The PDK used here is ASAP7 with modified .lib files: the timing, capacitance and power values were changed, while the .lef, .gds and wire RC files are unchanged. All results below are for the modified .lib, and differ from what the original PDK gives.

`config.mk`:
```
export PLATFORM = asap7
export DESIGN_NAME = regfile_sb_flat
export DESIGN_NICKNAME = d
export VERILOG_FILES = /design/src/rtl/regfile_pkg.sv /design/src/rtl/regfile_sb_if.sv /design/src/rtl/regfile_scoreboard.sv /design/src/rtl/regfile_sb.sv /design/src/flat_wrapper.sv
export SDC_FILE = /design/constraint.sdc
export NUM_CORES = 1
export LEC_CHECK = 0
export ABC_AREA = 1
export BUFFER_PORTS_ARGS = -buffer_cell BUFx2_ASAP7_75t_R
export CAP_MARGIN = 20
export CORE_AREA = 1 1 25.5 20.8
export CORNER = TC
export DETAILED_ROUTE_END_ITERATION = 10
export DIE_AREA = 0 0 26.5 21.8
export GPL_TIMING_DRIVEN = 0
export PLACE_DENSITY = 0.7
export SYNTH_ARGS = -nofsm -noshare
export SYNTH_HDL_FRONTEND = slang
export SYNTH_SLANG_ARGS = --single-unit
export TC_NLDM_LIB_FILES = /design/modified/asap7sc7p5t_AO_RVT_TT_nldm_211120.lib /design/modified/asap7sc7p5t_INVBUF_RVT_TT_nldm_220122.lib /design/modified/asap7sc7p5t_OA_RVT_TT_nldm_211120.lib /design/modified/asap7sc7p5t_SIMPLE_RVT_TT_nldm_211120.lib /design/modified/asap7sc7p5t_SEQ_RVT_TT_nldm_220123.lib
export TNS_END_PERCENT = 100
```
`constraint.sdc`:
```
# times in ps, capacitances in fF
create_clock -name clock -period 570 [get_ports clock]
set_clock_uncertainty 20 [all_clocks]
set_input_delay 57 -clock clock [delete_from_list [all_inputs] [get_ports clock]]
set_output_delay 57 -clock clock [all_outputs]
set_load 10 [all_outputs]
```
`src/rtl/regfile_pkg.sv`:
```
// Shared constants for the scoreboarded register file: default geometry and the hard-wired zero register.
package regfile_pkg;

  localparam int DEF_DATA_WIDTH = 16;
  localparam int DEF_ADDR_WIDTH = 3;
  localparam int R0_ADDR        = 0;

endpackage

```
`src/rtl/regfile_sb_if.sv`:
```
// Read/write/reserve bus of the scoreboarded register file; slave side is the register file itself.
interface regfile_sb_if
  import regfile_pkg::*;
#(
  parameter int DATA_WIDTH = DEF_DATA_WIDTH,
  parameter int ADDR_WIDTH = DEF_ADDR_WIDTH
);

  logic [ADDR_WIDTH-1:0] regSource1;
  logic [ADDR_WIDTH-1:0] regSource2;
  logic [DATA_WIDTH-1:0] data1;
  logic [DATA_WIDTH-1:0] data2;
  logic                  busy1;
  logic                  busy2;
  logic                  writeEnableA;
  logic [ADDR_WIDTH-1:0] regDestinationA;
  logic [DATA_WIDTH-1:0] writeDataA;
  logic                  writeEnableB;
  logic [ADDR_WIDTH-1:0] regDestinationB;
  logic [DATA_WIDTH-1:0] writeDataB;
  logic                  reserveEnable;
  logic [ADDR_WIDTH-1:0] regReserve;
  logic [ADDR_WIDTH:0]   pendingCount;

  modport slave (
    input  regSource1, regSource2,
    input  writeEnableA, regDestinationA, writeDataA,
    input  writeEnableB, regDestinationB, writeDataB,
    input  reserveEnable, regReserve,
    output data1, data2, busy1, busy2, pendingCount
  );

  modport master (
    output regSource1, regSource2,
    output writeEnableA, regDestinationA, writeDataA,
    output writeEnableB, regDestinationB, writeDataB,
    output reserveEnable, regReserve,
    input  data1, data2, busy1, busy2, pendingCount
  );

endinterface

```
`src/rtl/regfile_scoreboard.sv`:
```
// Pending-bit scoreboard: writes clear, reserves set (reserve wins on collision), registered population count.
module regfile_scoreboard
  import regfile_pkg::*;
#(
  parameter int ADDR_WIDTH = DEF_ADDR_WIDTH
) (
  input  logic                       clock,
  input  logic                       reset,
  input  logic                       we_a,
  input  logic [ADDR_WIDTH-1:0]      dest_a,
  input  logic                       we_b,
  input  logic [ADDR_WIDTH-1:0]      dest_b,
  input  logic                       rsv_en,
  input  logic [ADDR_WIDTH-1:0]      rsv_addr,
  output logic [(2**ADDR_WIDTH)-1:0] pending,
  output logic [ADDR_WIDTH:0]        pending_count
);

  localparam int DEPTH = 2**ADDR_WIDTH;
  localparam logic [ADDR_WIDTH-1:0] R0 = ADDR_WIDTH'(R0_ADDR);

  logic [DEPTH-1:0]    pend_next;
  logic [ADDR_WIDTH:0] count_next;

  always_comb begin
    pend_next = pending;
    if (we_a && dest_a != R0)
      pend_next[dest_a] = 1'b0;
    if (we_b && dest_b != R0)
      pend_next[dest_b] = 1'b0;
    if (rsv_en && rsv_addr != R0)
      pend_next[rsv_addr] = 1'b1;
    pend_next[R0_ADDR] = 1'b0;
  end

  // Count the next-state vector so the count lands on the same edge as the bits.
  always_comb begin
    count_next = '0;
    for (int i = 0; i < DEPTH; i++)
      count_next = count_next + (ADDR_WIDTH+1)'(pend_next[i]);
  end

  always_ff @(posedge clock or negedge reset) begin
    if (!reset) begin
      pending       <= '0;
      pending_count <= '0;
    end else begin
      pending       <= pend_next;
      pending_count <= count_next;
    end
  end

endmodule

```
`src/rtl/regfile_sb.sv`:
```
// Two-write/two-read register file with reserve scoreboard; R0 reads zero.
// Define REGFILE_BYPASS_EN to forward same-cycle write data (and reserve status) to the read ports.
module regfile_sb
  import regfile_pkg::*;
#(
  parameter int DATA_WIDTH = DEF_DATA_WIDTH,
  parameter int ADDR_WIDTH = DEF_ADDR_WIDTH
) (
  input  logic         clock,
  input  logic         reset,
  regfile_sb_if.slave  bus
);

  localparam int DEPTH = 2**ADDR_WIDTH;
  localparam logic [ADDR_WIDTH-1:0] R0 = ADDR_WIDTH'(R0_ADDR);

  logic [DATA_WIDTH-1:0] regs [DEPTH];
  logic [DEPTH-1:0]      pending;

  regfile_scoreboard #(.ADDR_WIDTH(ADDR_WIDTH)) u_scoreboard (
    .clock         (clock),
    .reset         (reset),
    .we_a          (bus.writeEnableA),
    .dest_a        (bus.regDestinationA),
    .we_b          (bus.writeEnableB),
    .dest_b        (bus.regDestinationB),
    .rsv_en        (bus.reserveEnable),
    .rsv_addr      (bus.regReserve),
    .pending       (pending),
    .pending_count (bus.pendingCount)
  );

  // Port B is applied last so it wins a same-register collision.
  always_ff @(posedge clock or negedge reset) begin
    if (!reset) begin
      for (int i = 0; i < DEPTH; i++)
        regs[i] <= '0;
    end else begin
      if (bus.writeEnableA && bus.regDestinationA != R0)
        regs[bus.regDestinationA] <= bus.writeDataA;
      if (bus.writeEnableB && bus.regDestinationB != R0)
        regs[bus.regDestinationB] <= bus.writeDataB;
    end
  end

  function automatic logic [DATA_WIDTH-1:0] rd_data(input logic [ADDR_WIDTH-1:0] addr);
    logic [DATA_WIDTH-1:0] d;
    if (addr == R0)
      d = '0;
`ifdef REGFILE_BYPASS_EN
    else if (bus.writeEnableB && bus.regDestinationB == addr)
      d = bus.writeDataB;
    else if (bus.writeEnableA && bus.regDestinationA == addr)
      d = bus.writeDataA;
`endif
    else
      d = regs[addr];
    return d;
  endfunction

  function automatic logic rd_busy(input logic [ADDR_WIDTH-1:0] addr);
    logic b;
    if (addr == R0)
      b = 1'b0;
`ifdef REGFILE_BYPASS_EN
    else if (bus.reserveEnable && bus.regReserve == addr)
      b = 1'b1;
    else if ((bus.writeEnableA && bus.regDestinationA == addr) ||
             (bus.writeEnableB && bus.regDestinationB == addr))
      b = 1'b0;
`endif
    else
      b = pending[addr];
    return b;
  endfunction

  always_comb begin
    bus.data1 = rd_data(bus.regSource1);
    bus.data2 = rd_data(bus.regSource2);
    bus.busy1 = rd_busy(bus.regSource1);
    bus.busy2 = rd_busy(bus.regSource2);
  end

endmodule

```
`src/flat_wrapper.sv`:
```
// flat-port wrapper written by rule: the top's interface ports become plain ports
module regfile_sb_flat import regfile_pkg::*;
#(
  parameter int DATA_WIDTH = DEF_DATA_WIDTH,
  parameter int ADDR_WIDTH = DEF_ADDR_WIDTH
)
  (clock, reset, bus_regSource1, bus_regSource2, bus_writeEnableA, bus_regDestinationA, bus_writeDataA, bus_writeEnableB, bus_regDestinationB, bus_writeDataB, bus_reserveEnable, bus_regReserve, bus_data1, bus_data2, bus_busy1, bus_busy2, bus_pendingCount);
  regfile_sb_if #(.DATA_WIDTH(DATA_WIDTH), .ADDR_WIDTH(ADDR_WIDTH)) bus_i ();
  input  logic clock;
  input  logic reset;
  input wire logic [$bits(bus_i.regSource1)-1:0] bus_regSource1;
  input wire logic [$bits(bus_i.regSource2)-1:0] bus_regSource2;
  input wire logic [$bits(bus_i.writeEnableA)-1:0] bus_writeEnableA;
  input wire logic [$bits(bus_i.regDestinationA)-1:0] bus_regDestinationA;
  input wire logic [$bits(bus_i.writeDataA)-1:0] bus_writeDataA;
  input wire logic [$bits(bus_i.writeEnableB)-1:0] bus_writeEnableB;
  input wire logic [$bits(bus_i.regDestinationB)-1:0] bus_regDestinationB;
  input wire logic [$bits(bus_i.writeDataB)-1:0] bus_writeDataB;
  input wire logic [$bits(bus_i.reserveEnable)-1:0] bus_reserveEnable;
  input wire logic [$bits(bus_i.regReserve)-1:0] bus_regReserve;
  output wire logic [$bits(bus_i.data1)-1:0] bus_data1;
  output wire logic [$bits(bus_i.data2)-1:0] bus_data2;
  output wire logic [$bits(bus_i.busy1)-1:0] bus_busy1;
  output wire logic [$bits(bus_i.busy2)-1:0] bus_busy2;
  output wire logic [$bits(bus_i.pendingCount)-1:0] bus_pendingCount;
  assign bus_i.regSource1 = bus_regSource1;
  assign bus_i.regSource2 = bus_regSource2;
  assign bus_i.writeEnableA = bus_writeEnableA;
  assign bus_i.regDestinationA = bus_regDestinationA;
  assign bus_i.writeDataA = bus_writeDataA;
  assign bus_i.writeEnableB = bus_writeEnableB;
  assign bus_i.regDestinationB = bus_regDestinationB;
  assign bus_i.writeDataB = bus_writeDataB;
  assign bus_i.reserveEnable = bus_reserveEnable;
  assign bus_i.regReserve = bus_regReserve;
  assign bus_data1 = bus_i.data1;
  assign bus_data2 = bus_i.data2;
  assign bus_busy1 = bus_i.busy1;
  assign bus_busy2 = bus_i.busy2;
  assign bus_pendingCount = bus_i.pendingCount;
  regfile_sb #(.DATA_WIDTH(DATA_WIDTH), .ADDR_WIDTH(ADDR_WIDTH)) u_core (.clock(clock), .reset(reset), .bus(bus_i));
endmodule
```
`asap7_excerpts/config.mk`:
```
# From asap7/config.mk (excerpt)
# A value set with ?= is a default, which the design's own settings replace.
export DONT_USE_CELLS          = *x1p*_ASAP7* *xp*_ASAP7*
export DONT_USE_CELLS          += SDF* ICG*
export IO_PLACER_H             ?= M4
export IO_PLACER_V             ?= M5
export PLACE_DENSITY ?= 0.60
export MIN_ROUTING_LAYER       ?= M2
export MIN_CLK_ROUTING_LAYER   ?= M4
export MAX_ROUTING_LAYER       ?= M7
```
`asap7_excerpts/tech.lef`:
```
# From asap7/lef/asap7_tech_1x_201209.lef (excerpt)
LAYER M1
  TYPE ROUTING ;
  DIRECTION VERTICAL ;
  PITCH 0.036 ;
  WIDTH 0.018 ;
END M1
LAYER M2
  TYPE ROUTING ;
  DIRECTION HORIZONTAL ;
  WIDTH 0.018 ;
  PITCH 0.045 0.036 ;
END M2
LAYER M3
  TYPE ROUTING ;
  DIRECTION VERTICAL ;
  PITCH 0.036 ;
  WIDTH 0.018 ;
END M3
LAYER M4
  TYPE ROUTING ;
  DIRECTION HORIZONTAL ;
  PITCH 0.048 ;
  WIDTH 0.024 ;
END M4
LAYER M5
  TYPE ROUTING ;
  DIRECTION VERTICAL ;
  PITCH 0.048 ;
  WIDTH 0.024 ;
END M5
LAYER M6
  TYPE ROUTING ;
  DIRECTION HORIZONTAL ;
  PITCH 0.064 ;
  WIDTH 0.032 ;
END M6
LAYER M7
  TYPE ROUTING ;
  DIRECTION VERTICAL ;
  PITCH 0.064 ;
  WIDTH 0.032 ;
  TYPE ROUTING ;
  DIRECTION VERTICAL ;
END M7
# From asap7/lef/asap7sc7p5t_28_R_1x_220121a.lef (excerpt)
SITE asap7sc7p5t
  CLASS CORE ;
  SIZE 0.054 BY 0.270 ;
END asap7sc7p5t
```
`asap7_excerpts/setRC.tcl`:
```
# From asap7/setRC.tcl (excerpt)
# kohm/um and fF/um, for estimates until the routed wires are extracted.
set_layer_rc -layer M2 -resistance 4.62311E-02 -capacitance 1.84542E-01
set_layer_rc -layer M3 -resistance 3.63251E-02 -capacitance 1.53955E-01
set_layer_rc -layer M4 -resistance 2.03083E-02 -capacitance 1.89434E-01
set_layer_rc -layer M5 -resistance 1.93005E-02 -capacitance 1.71593E-01
set_layer_rc -layer M6 -resistance 1.18619E-02 -capacitance 1.76146E-01
set_layer_rc -layer M7 -resistance 1.25311E-02 -capacitance 1.47030E-01
set_wire_rc -signal -resistance 3.23151E-02 -capacitance 1.73323E-01
set_wire_rc -clock -resistance 5.13971E-02 -capacitance 1.44549E-01
```
`asap7_excerpts/modified/cells.lib`:
```
/* modified .lib: these are not the original PDK's values */
/* Excerpt of the modified library that the flow read. Cells: for some kinds of gate, the type with
   the most total area after synthesis. It also covers part of the worst setup path after layout.
   Delay tables are given for some arcs of that path, cut to the rows and columns near its slews and
   loads. Further tables are examples, with their first few index points only. All files have the
   units and conditions of the first. Everything else is left out. */
/* /design/modified/asap7sc7p5t_INVBUF_RVT_TT_nldm_220122.lib (modified) */
library (asap7sc7p5t_INVBUF_RVT_TT_nldm_211120) {
  delay_model : table_lookup;
  capacitive_load_unit (1,ff);
  leakage_power_unit : "1pW";
  time_unit : "1ps";
  voltage_unit : "1V";
  nom_voltage : 0.7;
  lu_table_template (delay_template_7x7_x1) {
    variable_1 : input_net_transition;
    variable_2 : total_output_net_capacitance;
  }
  cell (BUFx2_ASAP7_75t_R) {
    area : 0.0729;
    leakage_power () {
      value : 212.825;
    }
    pin (Y) {
      direction : output;
      function : "A";
      timing () {
        related_pin : "A";
        timing_sense : positive_unate;
        timing_type : combinational;
        cell_rise (delay_template_7x7_x1) {
          index_1 ("5, 10, 20");
          index_2 ("1.44, 2.88, 5.76");
          values ( \
            "11.826, 14.1413, 18.3136", \
            "13.0674, 15.3341, 19.5828", \
            "15.3233, 17.6053, 21.7592" \
          );
        }
      }
    }
    pin (A) {
      direction : input;
      capacitance : 0.796076;
    }
  }
  cell (INVx1_ASAP7_75t_R) {
    area : 0.04374;
    leakage_power () {
      value : 46.0429;
    }
    pin (Y) {
      direction : output;
      function : "!A";
    }
    pin (A) {
      direction : input;
      capacitance : 0.638526;
    }
  }
  cell (INVx2_ASAP7_75t_R) {
    area : 0.05832;
    pin (Y) {
      direction : output;
      function : "!A";
      timing () {
        related_pin : "A";
        timing_sense : negative_unate;
        timing_type : combinational;
        cell_fall (delay_template_7x7_x1) {
          index_1 ("10, 20, 40");
          index_2 ("2.88, 5.76, 11.52, 23.04");
          values ( \
            "6.59238, 9.72116, 16.0022, 28.4842", \
            "8.69486, 12.1315, 18.3775, 30.9153", \
            "11.574, 16.2351, 23.2913, 35.7729" \
          );
        }
      }
    }
    pin (A) {
      direction : input;
      capacitance : 1.22859;
    }
  }
}
/* /design/modified/asap7sc7p5t_OA_RVT_TT_nldm_211120.lib (modified) */
library (asap7sc7p5t_OA_RVT_TT_nldm_211120) {
  lu_table_template (delay_template_7x7_x1) {
    variable_1 : input_net_transition;
    variable_2 : total_output_net_capacitance;
  }
  cell (OAI21x1_ASAP7_75t_R) {
    area : 0.11664;
    leakage_power () {
      value : 148.49;
    }
    pin (Y) {
      direction : output;
      function : "(!A1 * !A2) + (!B)";
      timing () {
        related_pin : "A2";
        timing_sense : negative_unate;
        timing_type : combinational;
        cell_rise (delay_template_7x7_x1) {
          index_1 ("5, 10, 20, 40");
          index_2 ("2.88, 5.76");
          values ( \
            "16.1651, 25.7585", \
            "17.3576, 26.9761", \
            "19.6562, 29.2832", \
            "24.0011, 33.8795" \
          );
        }
      }
    }
    pin (A1) {
      direction : input;
      capacitance : 1.56848;
    }
    pin (A2) {
      direction : input;
      capacitance : 1.34302;
    }
    pin (B) {
      direction : input;
      capacitance : 1.76347;
    }
  }
}
/* /design/modified/asap7sc7p5t_SIMPLE_RVT_TT_nldm_211120.lib (modified) */
library (asap7sc7p5t_SIMPLE_RVT_TT_nldm_211120) {
  lu_table_template (delay_template_7x7_x1) {
    variable_1 : input_net_transition;
    variable_2 : total_output_net_capacitance;
  }
  power_lut_template (power_template_7x7_x1) {
    variable_1 : input_transition_time;
    variable_2 : total_output_net_capacitance;
  }
  cell (FAx1_ASAP7_75t_R) {
    area : 0.20412;
    leakage_power () {
      value : 326.771;
    }
    pin (CON) {
      direction : output;
      function : "(!A * !B) + (!A * !CI) + (!B * !CI)";
    }
    pin (SN) {
      direction : output;
      function : "(A * B * !CI) + (A * !B * CI) + (!A * B * CI) + (!A * !B * !CI)";
      timing () {
        related_pin : "A";
        timing_sense : non_unate;
        timing_type : combinational;
        cell_fall (delay_template_7x7_x1) {
          index_1 ("5, 10, 20");
          index_2 ("0.72, 1.44, 2.88");
          values ( \
            "27.8953, 37.9689, 57.9533", \
            "29.1226, 39.2003, 59.1963", \
            "31.1767, 41.3235, 61.3508" \
          );
        }
      }
    }
    pin (A) {
      direction : input;
      capacitance : 2.64909;
    }
    pin (B) {
      direction : input;
      capacitance : 2.89523;
    }
    pin (CI) {
      direction : input;
      capacitance : 2.16697;
    }
  }
  cell (NAND2x2_ASAP7_75t_R) {
    area : 0.1458;
    pin (Y) {
      direction : output;
      function : "(!A) + (!B)";
      timing () {
        related_pin : "B";
        timing_sense : negative_unate;
        timing_type : combinational;
        cell_rise (delay_template_7x7_x1) {
          index_1 ("5, 10, 20");
          index_2 ("5.76, 11.52");
          values ( \
            "10.1972, 16.9018", \
            "11.149, 17.8754", \
            "13.2248, 19.9219" \
          );
        }
      }
    }
    pin (A) {
      direction : input;
      capacitance : 2.74853;
    }
    pin (B) {
      direction : input;
      capacitance : 2.91651;
    }
  }
  cell (NAND3x1_ASAP7_75t_R) {
    area : 0.16038;
    leakage_power () {
      value : 108.797;
    }
    pin (Y) {
      direction : output;
      function : "(!A) + (!B) + (!C)";
      internal_power () {
        related_pin : "C";
        rise_power (power_template_7x7_x1) {
          index_1 ("5, 10, 20");
          index_2 ("0.72, 1.44, 2.88");
          values ( \
            "0.263696, 0.26367, 0.263426", \
            "0.258708, 0.259952, 0.260454", \
            "0.255918, 0.254682, 0.256325" \
          );
        }
      }
    }
    pin (A) {
      direction : input;
      capacitance : 1.84982;
    }
    pin (B) {
      direction : input;
      capacitance : 1.80227;
    }
    pin (C) {
      direction : input;
      capacitance : 1.72744;
    }
  }
  cell (NOR2x2_ASAP7_75t_R) {
    area : 0.1458;
    leakage_power () {
      value : 242.906;
    }
    pin (Y) {
      direction : output;
      function : "(!A * !B)";
      timing () {
        related_pin : "A";
        timing_sense : negative_unate;
        timing_type : combinational;
        cell_rise (delay_template_7x7_x1) {
          index_1 ("5, 10");
          index_2 ("1.44, 2.88, 5.76");
          values ( \
            "9.61322, 12.5616, 18.3624", \
            "11.1505, 14.118, 19.9478" \
          );
        }
      }
    }
    pin (A) {
      direction : input;
      capacitance : 1.9501;
    }
    pin (B) {
      direction : input;
      capacitance : 2.07134;
    }
  }
  cell (OR3x1_ASAP7_75t_R) {
    area : 0.08748;
    leakage_power () {
      value : 151.143;
    }
    pin (Y) {
      direction : output;
      function : "(A) + (B) + (C)";
      timing () {
        related_pin : "A";
        timing_sense : positive_unate;
        timing_type : combinational;
        cell_rise (delay_template_7x7_x1) {
          index_1 ("5, 10, 20");
          index_2 ("0.72, 1.44, 2.88");
          values ( \
            "7.71673, 9.4917, 12.8648", \
            "8.68863, 10.4602, 13.8387", \
            "10.3561, 12.132, 15.5142" \
          );
        }
      }
      internal_power () {
        related_pin : "C";
        rise_power (power_template_7x7_x1) {
          index_1 ("5, 10, 20");
          index_2 ("0.72, 1.44");
          values ( \
            "0.0482992, 0.05032", \
            "0.0465184, 0.0485017", \
            "0.0446648, 0.0462156" \
          );
        }
      }
    }
    pin (A) {
      direction : input;
      capacitance : 0.869518;
    }
    pin (B) {
      direction : input;
      capacitance : 0.813001;
    }
    pin (C) {
      direction : input;
      capacitance : 0.813422;
    }
  }
  cell (TIEHIx1_ASAP7_75t_R) {
    area : 0.04374;
    leakage_power () {
      value : 0.94698;
    }
    pin (H) {
      direction : output;
      function : "1";
    }
  }
}
/* /design/modified/asap7sc7p5t_SEQ_RVT_TT_nldm_220123.lib (modified) */
library (asap7sc7p5t_SEQ_RVT_TT_nldm_220123) {
  lu_table_template (delay_template_7x7) {
    variable_1 : input_net_transition;
    variable_2 : total_output_net_capacitance;
  }
  power_lut_template (passive_power_template_7x1) {
    variable_1 : input_transition_time;
  }
  cell (DFFASRHQNx1_ASAP7_75t_R) {
    area : 0.37908;
    leakage_power () {
      value : 331.838;
    }
    pin (QN) {
      direction : output;
      function : "IQN";
      timing () {
        related_pin : "CLK";
        timing_sense : non_unate;
        timing_type : rising_edge;
        cell_rise (delay_template_7x7) {
          index_1 ("5, 10");
          index_2 ("0.72, 1.44, 2.88");
          values ( \
            "35.9002, 39.5308, 45.5011", \
            "37.1075, 40.7369, 46.7113" \
          );
        }
      }
    }
    pin (CLK) {
      direction : input;
      capacitance : 0.717493;
      internal_power () {
        when : "(!D * !RESETN * !SETN * !QN)";
        rise_power (passive_power_template_7x1) {
          index_1 ("5, 10, 20");
          values ( \
            "0.224292, 0.221851, 0.217752" \
          );
        }
      }
    }
    pin (D) {
      direction : input;
      capacitance : 0.870602;
    }
    pin (RESETN) {
      direction : input;
      capacitance : 1.14667;
    }
    pin (SETN) {
      direction : input;
      capacitance : 1.67315;
    }
    ff (IQN,IQNN) {
      clear : "!SETN";
      clocked_on : "CLK";
      next_state : "!D";
      preset : "!RESETN";
    }
  }
}
```
The following results are with the modified .lib, not the original.
* Word level (Yosys, flattened, before mapping)
Index checks and enable logic that the tools add are counted.
Word-level totals: bits in registers 139, input port bits 52, output and inout port bits 38, logic and storage cells 83
Cells by class: $add $sub $neg 6, order comparisons 14, multiplexer cells 31, bitwise logic cells 9, reduce and logical (&&, ||, !) cells 13
Operators by type and width (count):
- bitwise mux 128 bit | 2
- 2-to-1 mux 128 bit | 2
- 2-to-1 mux 16 bit | 8
- binary-select mux 16 bit (select 3 bit) | 2
- demux 16 bit (select 3 bit) | 2
- 2-to-1 mux 8 bit | 3
- less-than comparator 3 x 4 -> 1 bit (second input constant) | 5
- AND 8 bit | 2
- >= comparator 4 bit (second input constant) | 4
- NOT 3 -> 4 bit | 4
- NOT 8 bit | 2
- adder 4 x 1 -> 4 bit | 3
- demux 1 bit (select 3 bit) | 3
- >= comparator 3 x 1 -> 1 bit (second input constant) | 3
- nonzero test 3 bit | 3
- logical AND 1 bit | 8
- less-than comparator 4 x 1 -> 1 bit (second input constant) | 2
- OR 8 bit | 1
- 2-to-1 mux 1 bit | 7
- binary-select mux 1 bit (select 3 bit) | 2
- logical NOT 3 bit | 2
- adder 3 x 1 -> 4 bit | 1
- adder 2 x 1 -> 3 bit | 1
- adder 1 x 1 -> 2 bit | 1

* Depth between registers and ports, before layout
word-level depth 17, depth in mapped cells 14, depth with buffers taken out 14

* Hierarchy
Synthesis repeated with hierarchy kept, for this count alone.
Unflattened totals: cells, all modules 1482, area, all modules 193.127 um^2
By module, submodules not included:
- regfile_sb | times used 1, cells an instance 1388, area an instance 182.002 um^2, seq. area each 42.457 um^2
- regfile_scoreboard | times used 1, cells an instance 94, area an instance 11.125 um^2, seq. area each 3.791 um^2

* Least setup slack after synthesis
No wires, ideal clock.
path type input to register, start input bus_regDestinationB[1], end register u_core.u_scoreboard.pending_count[1], library setup time 13.2 ps, arrival 296.2 ps, required time 536.8 ps, path slack 240.6 ps, cell stages on the path 14, buffers on the path 2, cell sequence BUFx6f -> NAND2x2 -> OR2x2 -> BUFx3 -> NAND2x1 -> OAI21x1 -> FAx1 -> INVx1 -> FAx1 -> INVx1 -> FAx1 -> INVx1 -> FAx1 -> INVx1
On the way: word-level cells in the longest chain between the ends 15, elaborated cells on any way between the ends 18, those cells by class add/sub: 6; order compare: 2; mux: 4; bitwise: 3; reduce/logical: 3
RTL lines:
- start, declared | RTL line flat_wrapper.sv:17 | input wire logic [$bits(bus_i.regDestinationB)-1:0] bus_regDestinationB;
- less-than comparator 3 x 4 -> 1 bit (implied by the code) or >= comparator 3 x 1 -> 1 bit (tied branches) | RTL line regfile_scoreboard.sv:30 | pend_next[dest_b] = 1'b0;
- logical AND 1 bit (implied by the code) | RTL line regfile_scoreboard.sv:30
- 2-to-1 mux 1 bit (implied by the code) | RTL line regfile_scoreboard.sv:30
- demux 1 bit (select 3 bit) | RTL line regfile_scoreboard.sv:30
- NOT 8 bit (no source line)
- AND 8 bit (no source line)
- 2-to-1 mux 8 bit * | RTL line regfile_scoreboard.sv:29 | if (we_b && dest_b != R0)
- OR 8 bit (no source line)
- 2-to-1 mux 8 bit * | RTL line regfile_scoreboard.sv:31 | if (rsv_en && rsv_addr != R0)
- net u_core.u_scoreboard.pend_next[2] | RTL line regfile_scoreboard.sv:22 | logic [DEPTH-1:0] pend_next;
- adder 1 x 1 -> 2 bit * | RTL line regfile_scoreboard.sv:40 | count_next = count_next + (ADDR_WIDTH+1)'(pend_next[i]);
- adder 2 x 1 -> 3 bit * | RTL line regfile_scoreboard.sv:40
- adder 3 x 1 -> 4 bit * | RTL line regfile_scoreboard.sv:40
- adder 4 x 1 -> 4 bit * (3 in series) | RTL line regfile_scoreboard.sv:40
- net u_core.u_scoreboard.count_next[1] | RTL line regfile_scoreboard.sv:23 | logic [ADDR_WIDTH:0] count_next;
- end signal, assigned | RTL line regfile_scoreboard.sv:49 | pending_count <= count_next;
- end, declared | RTL line regfile_scoreboard.sv:16 | output logic [ADDR_WIDTH:0] pending_count
The timed path passes the listed nets; every way through them passes the cells marked *.

* Worst setup path in the final report
start input bus_regDestinationA[0], end register u_core.u_scoreboard.pending_count[1]
On the way: word-level cells in the longest chain between the ends 17, elaborated cells on any way between the ends 20, those cells by class add/sub: 6; order compare: 2; mux: 5; bitwise: 4; reduce/logical: 3
RTL lines:
- start, declared | RTL line flat_wrapper.sv:14 | input wire logic [$bits(bus_i.regDestinationA)-1:0] bus_regDestinationA;
- less-than comparator 3 x 4 -> 1 bit (implied by the code) or >= comparator 3 x 1 -> 1 bit (tied branches) | RTL line regfile_scoreboard.sv:28 | pend_next[dest_a] = 1'b0;
- logical AND 1 bit (implied by the code) | RTL line regfile_scoreboard.sv:28
- 2-to-1 mux 1 bit (implied by the code) | RTL line regfile_scoreboard.sv:28
- demux 1 bit (select 3 bit) | RTL line regfile_scoreboard.sv:28
- NOT 8 bit (no source line)
- AND 8 bit (no source line)
- 2-to-1 mux 8 bit * | RTL line regfile_scoreboard.sv:27 | if (we_a && dest_a != R0)
- AND 8 bit (no source line)
- 2-to-1 mux 8 bit * | RTL line regfile_scoreboard.sv:29
- OR 8 bit (no source line)
- 2-to-1 mux 8 bit * | RTL line regfile_scoreboard.sv:31
- net u_core.u_scoreboard.pend_next[2] | RTL line regfile_scoreboard.sv:22
- adder 1 x 1 -> 2 bit * | RTL line regfile_scoreboard.sv:40
- adder 2 x 1 -> 3 bit * | RTL line regfile_scoreboard.sv:40
- adder 3 x 1 -> 4 bit * | RTL line regfile_scoreboard.sv:40
- adder 4 x 1 -> 4 bit * (3 in series) | RTL line regfile_scoreboard.sv:40
- net u_core.u_scoreboard.count_next[1] | RTL line regfile_scoreboard.sv:23
Marks and branches as above.

* Cells and area after synthesis, for the excerpt's cell types
Instances and area:
- NAND3x1 | count 438, total area 70.246 um^2
- DFFASRHQNx1 | count 122, total area 46.248 um^2
- OR3x1 | count 130, total area 11.372 um^2
- INVx1 | count 148, total area 6.474 um^2
- BUFx2 | count 76, total area 5.540 um^2
- NAND2x2 | count 16, total area 2.333 um^2
- NOR2x2 | count 6, total area 0.875 um^2
- FAx1 | count 4, total area 0.816 um^2
- OAI21x1 | count 7, total area 0.816 um^2
- INVx2 | count 12, total area 0.700 um^2
- TIEHIx1 | count 1, total area 0.044 um^2
- types not in the excerpt (13) | count 471, total area 43.682 um^2
- all cells | count 1431, total area 189.146 um^2

* Worst setup path after layout, arc by arc
With extracted wires. A load is pins plus wire; the timer also models wire resistance, so a delay can differ from the table's value at that load.
Launch: path type input to register, input arrival 57.0 ps
Arcs:
- BUFx2 | arc A -> Y, edges rise -> rise, input wire delay 0.0 ps, slew at the input 0.2 ps, fanout 2, output load 4.27 fF, arc delay 14.8 ps, arrival at the output 71.9 ps
- INVx2 | arc A -> Y, edges rise -> fall, input wire delay 0.3 ps, slew at the input 16.1 ps, fanout 1, output load 3.02 fF, arc delay 7.9 ps, arrival at the output 80.1 ps
- NAND2x2 | arc B -> Y, edges fall -> rise, input wire delay 0.2 ps, slew at the input 9.4 ps, fanout 5, output load 10.36 fF, arc delay 13.7 ps, arrival at the output 94.0 ps
- INVx2 | arc A -> Y, edges rise -> fall, input wire delay 4.7 ps, slew at the input 36.2 ps, fanout 2, output load 5.83 fF, arc delay 15.4 ps, arrival at the output 114.1 ps
- NAND2x2 | arc A -> Y, edges fall -> rise, input wire delay 0.3 ps, slew at the input 18.6 ps, fanout 8, output load 17.47 fF, arc delay 24.4 ps, arrival at the output 138.8 ps
- NAND2x1 | arc B -> Y, edges rise -> fall, input wire delay 0.7 ps, slew at the input 53.6 ps, fanout 1, output load 2.64 fF, arc delay 13.8 ps, arrival at the output 153.3 ps
- OAI21x1 | arc A2 -> Y, edges fall -> rise, input wire delay 0.6 ps, slew at the input 17.6 ps, fanout 2, output load 4.59 fF, arc delay 24.6 ps, arrival at the output 178.5 ps
- FAx1 | arc B -> SN, edges rise -> fall, input wire delay 0.5 ps, slew at the input 44.0 ps, fanout 1, output load 0.79 fF, arc delay 36.8 ps, arrival at the output 215.8 ps
- INVx1 | arc A -> Y, edges fall -> rise, input wire delay 0.1 ps, slew at the input 22.2 ps, fanout 1, output load 2.75 fF, arc delay 14.2 ps, arrival at the output 230.1 ps
- FAx1 | arc A -> SN, edges rise -> fall, input wire delay 0.2 ps, slew at the input 19.6 ps, fanout 1, output load 0.79 fF, arc delay 32.0 ps, arrival at the output 262.3 ps
- INVx1 | arc A -> Y, edges fall -> rise, input wire delay 0.1 ps, slew at the input 21.8 ps, fanout 1, output load 2.81 fF, arc delay 14.3 ps, arrival at the output 276.7 ps
- FAx1 | arc A -> CON, edges rise -> fall, input wire delay 0.2 ps, slew at the input 19.9 ps, fanout 1, output load 0.68 fF, arc delay 13.6 ps, arrival at the output 290.5 ps
- INVx1 | arc A -> Y, edges fall -> rise, input wire delay 0.0 ps, slew at the input 20.8 ps, fanout 1, output load 2.71 fF, arc delay 13.8 ps, arrival at the output 304.4 ps
- FAx1 | arc A -> SN, edges rise -> fall, input wire delay 0.2 ps, slew at the input 19.2 ps, fanout 1, output load 0.72 fF, arc delay 31.0 ps, arrival at the output 335.5 ps
- INVx1 | arc A -> Y, edges fall -> rise, input wire delay 0.1 ps, slew at the input 19.8 ps, fanout 1, output load 1.03 fF, arc delay 8.8 ps, arrival at the output 344.3 ps
End of the path: arrival 344.4 ps, required time 595.4 ps, path slack 250.9 ps

The following results are with the modified .lib, not the original.
==> impl_metrics.toml <==
[run_status]
result_of_the_run = "complete, no violations"

[floorplanning]
die_x_um = 26.5
die_area_um2 = 578
die_boundary_height_um = 21.8
row_count = 73
core_um2 = 482
io_pins = 90
start_util = 0.392

[place]
hpwlAfterDp_um = 4240
dpl-instance-area_um2 = 204
gp_routability_congestion = 0.613
preCtsSetupSlack_ps = 193
post-place-cells = 1766
buffer_ports.inserted = 66

[logic_synthesis]
synth_sequential_area_ratio = 0.245
synthAdderAreaFrac = 0.00432
post_synth_xor_area_fraction = 0
synth_unique_cells = 24
synth_largest_area_cell = "NAND3x1_ASAP7_75t_R"
synth_top_cells_by_area = "NAND3x1_ASAP7_75t_R 37%, DFFASRHQNx1_ASAP7_75t_R 24%, NAND2x1_ASAP7_75t_R 18%"
synth_seq_cells = 122
yosys_warnings = 1
postSynth.topFlopCell = "DFFASRHQNx1_ASAP7_75t_R"
synth.avg_cell_area_um2 = 0.132
synthesis.instances = 1431
syn_area_um2 = 189
largest_family_of_logic_cells_by_synthesized_area = "simple AND/OR/NAND/NOR gates"
synth_compound_gate_area_share = 0.00432
asyncSetResetFlopFracSynth = 1.00
yosys.area.top_type_share = 0.371
synth_simple_gate_area_frac = 0.642

[clocking]
h-tree-depth = 4
clk_pin_slew_worst_paths_ps = 12
clock_sinks = 122
ctsRootBufferMaster = "BUFx8_ASAP7_75t_R"
cts_max_path_buffers = 2
worst_skew_pair.late_latency_ps = 68
cts_buffers = 17
tritoncts_clock_tree = "built"

[timing]
slew_viol_final = 0
maxSlewHeadroom = 0.471
finalWorstSetupSlack_ps = 251
setup_viol = 0
timing.setup.tns_ps = 0
layout_worst_path_cycle_share = 0.560
timing_worst_slew_pin_value_ps = 169
final_hold_viol_count = 0
max_freq_mhz = 3130
whs_ps = 4.54
final.min_clock_period_ps = 319
rsz0062_at_grt = "false"

[worst_setup_path]
slowest_delay_ps = 37
worst_path_cell_trace = "BUFx2, INVx2, NAND2x2, INVx2, NAND2x2, NAND2x1, OAI21x1, FAx1, INVx1, FAx1, INVx1, FAx1, INVx1, FAx1, INVx1"
setup.worst_path.start_class = "input port"
cp-end-kind = "register"
timing.critical_path.required_ps = 595
crit_family = "adder cells"
critical_path_peak_fanout = 8
arrival_ps = 344
cp_num_buf_inv = 7
cpMaxStageDelayCell = "FAx1_ASAP7_75t_R"
critical_path_class = "input port to register"

[detailed_routing]
wl_um = 5330
m2_length_um = 1970
num_vias = 14148
m3_wirelength_um = 2380
detailroute.wirelength.m4_um = 866
drt_drc_violations_left = 0
antenna_violating_nets_remaining = 0
post_drt_via_cell_ratio = 7.85
route.detailed.wl_per_inst_um = 2.96
dr.first_iter.drc_count = 295
topRoutingLayerUsed = "M6"
detail_route.first_pass.iterations = 4

[layout]
register_area_um2 = 46.2
final.fill_count = 2320
utilization = 0.439
layout.cells.non_filler = 1803
multi_input_comb_area_um2 = 123
area_growth_pct = 11.8
leading_cell_types_in_the_layout_fill_and_taps_excluded = "438 x NAND3x1_ASAP7_75t_R, 385 x NAND2x1_ASAP7_75t_R, 151 x BUFx2_ASAP7_75t_R, 148 x INVx1_ASAP7_75t_R, 130 x OR3x1_ASAP7_75t_R"
drive_above_1_share = 0.167
insertedDiodeCount = 0
commonest_non_fill_non_tap_cell_in_the_layout = "NAND3x1_ASAP7_75t_R"
finish.instance_area_um2 = 211
design.final.nets = 1702

[power_and_ir_drop]
vdd_ir_drop_max_mv = 2.49
leakagePower_nw = 165
power.density_nw_per_um2 = 5590
total_power_mw = 1.18

[global_routing]
grt_max_degree = 52
number_of_global_route_vias_before_repair = 12625
global_route_wire_length_before_repair_um = 7730
globalRoute.totalOverflow = 0
globalRouteTotalUtil = 0.110

[run]
max_cap_violations = 0

[worst_hold_path]
hp-class = "input port to register"
[layer usage]
layer  track usage  up-vias
M2           0.278     7885
M5          0.0165        6
M3           0.202     1219
M7               0        -
M1               -     4928
M4          0.0453      110
M6               0        0
[worst register-to-register path, stage by stage (launching register included)]
cell	delay (ps)
DFFASRHQNx1_ASAP7_75t_R	55
OAI21x1_ASAP7_75t_R	32
FAx1_ASAP7_75t_R	37
INVx1_ASAP7_75t_R	14
FAx1_ASAP7_75t_R	32
INVx1_ASAP7_75t_R	14
FAx1_ASAP7_75t_R	14
INVx1_ASAP7_75t_R	14
FAx1_ASAP7_75t_R	31
INVx1_ASAP7_75t_R	9
[flip-flops by register name (all words and copies together), names as in the netlist]
signal                             count
u_core.regs                          112
u_core.u_scoreboard.pending_count      3
u_core.u_scoreboard.pending            7
[power by group]
group | leakage (nW) | internal [mW] | switching (mW)
combinational | 126 | 0.105 | 0.388
clock | 14.8 | 0.189 | 0.181
sequential | 23.7 | 0.238 | 0.0818
total | 165 | 0.531 | 0.650
[area by class of cell]
class	count	share of cell area
repair buffers	75	0.0294
well taps	146	0.0201
inverters	164	0.0356
plain buffers	128	0.0580
multi-input cells	1015	0.582
tie cells	123	0.0254
clock buffers	22	0.0272
flip-flops and latches	122	0.219
clock inverters	8	0.00379
[cell usage after synthesis (2+ instances only)]
cell,number
INVx1_ASAP7_75t_R,148
OR4x1_ASAP7_75t_R,23
BUFx2_ASAP7_75t_R,76
OR2x2_ASAP7_75t_R,5
INVx2_ASAP7_75t_R,12
FAx1_ASAP7_75t_R,4
DFFASRHQNx1_ASAP7_75t_R,122
NAND2x2_ASAP7_75t_R,16
BUFx6f_ASAP7_75t_R,26
NOR2x2_ASAP7_75t_R,6
BUFx3_ASAP7_75t_R,8
BUFx4f_ASAP7_75t_R,14
OAI21x1_ASAP7_75t_R,7
BUFx5_ASAP7_75t_R,3
OR3x1_ASAP7_75t_R,130
NAND3x1_ASAP7_75t_R,438
INVx3_ASAP7_75t_R,2
NAND2x1_ASAP7_75t_R,385
[path summary, 6_finish.rpt]
kind | depth (start not counted) | startpoint | endpoint | slack, ps
worst max register to register | 9 | u_core.u_scoreboard.pending[2]$_DFF_PN0_ | u_core.u_scoreboard.pending_count[1]$_DFF_PN0_ | 280
worst min register to register | 1 | u_core.u_scoreboard.pending[5]$_DFF_PN0_ | u_core.u_scoreboard.pending[5]$_DFF_PN0_ | 35
worst max-delay path | 15 | bus_regDestinationA[0] | u_core.u_scoreboard.pending_count[1]$_DFF_PN0_ | 251
max in group asynchronous | 4 | reset | u_core.regs[38]$_DFF_PN0_ | 416
min in group asynchronous | 3 | reset | u_core.regs[67]$_DFF_PN0_ | 6
worst min-delay path | 3 | bus_writeDataA[14] | u_core.regs[94]$_DFF_PN0_ | 5
[kinds of logic after synthesis]
group / count (synthesis)
AOI/OAI and AO/OA: 7
other: 2
DFF: 122
buffers and inverters: 292
adders and majority gates: 4
and+or+nand+nor: 1004
[timing repair]
action | 4_1_cts | 5_1_grt
setup buffers | 0 | 0
endpoints found under the hold margin | 29 | 0
resized for setup | 0 | 0
endpoints found under the setup margin | 0 | 0
hold buffers | 7 | 0
Power figures use the tool's default switching activity.
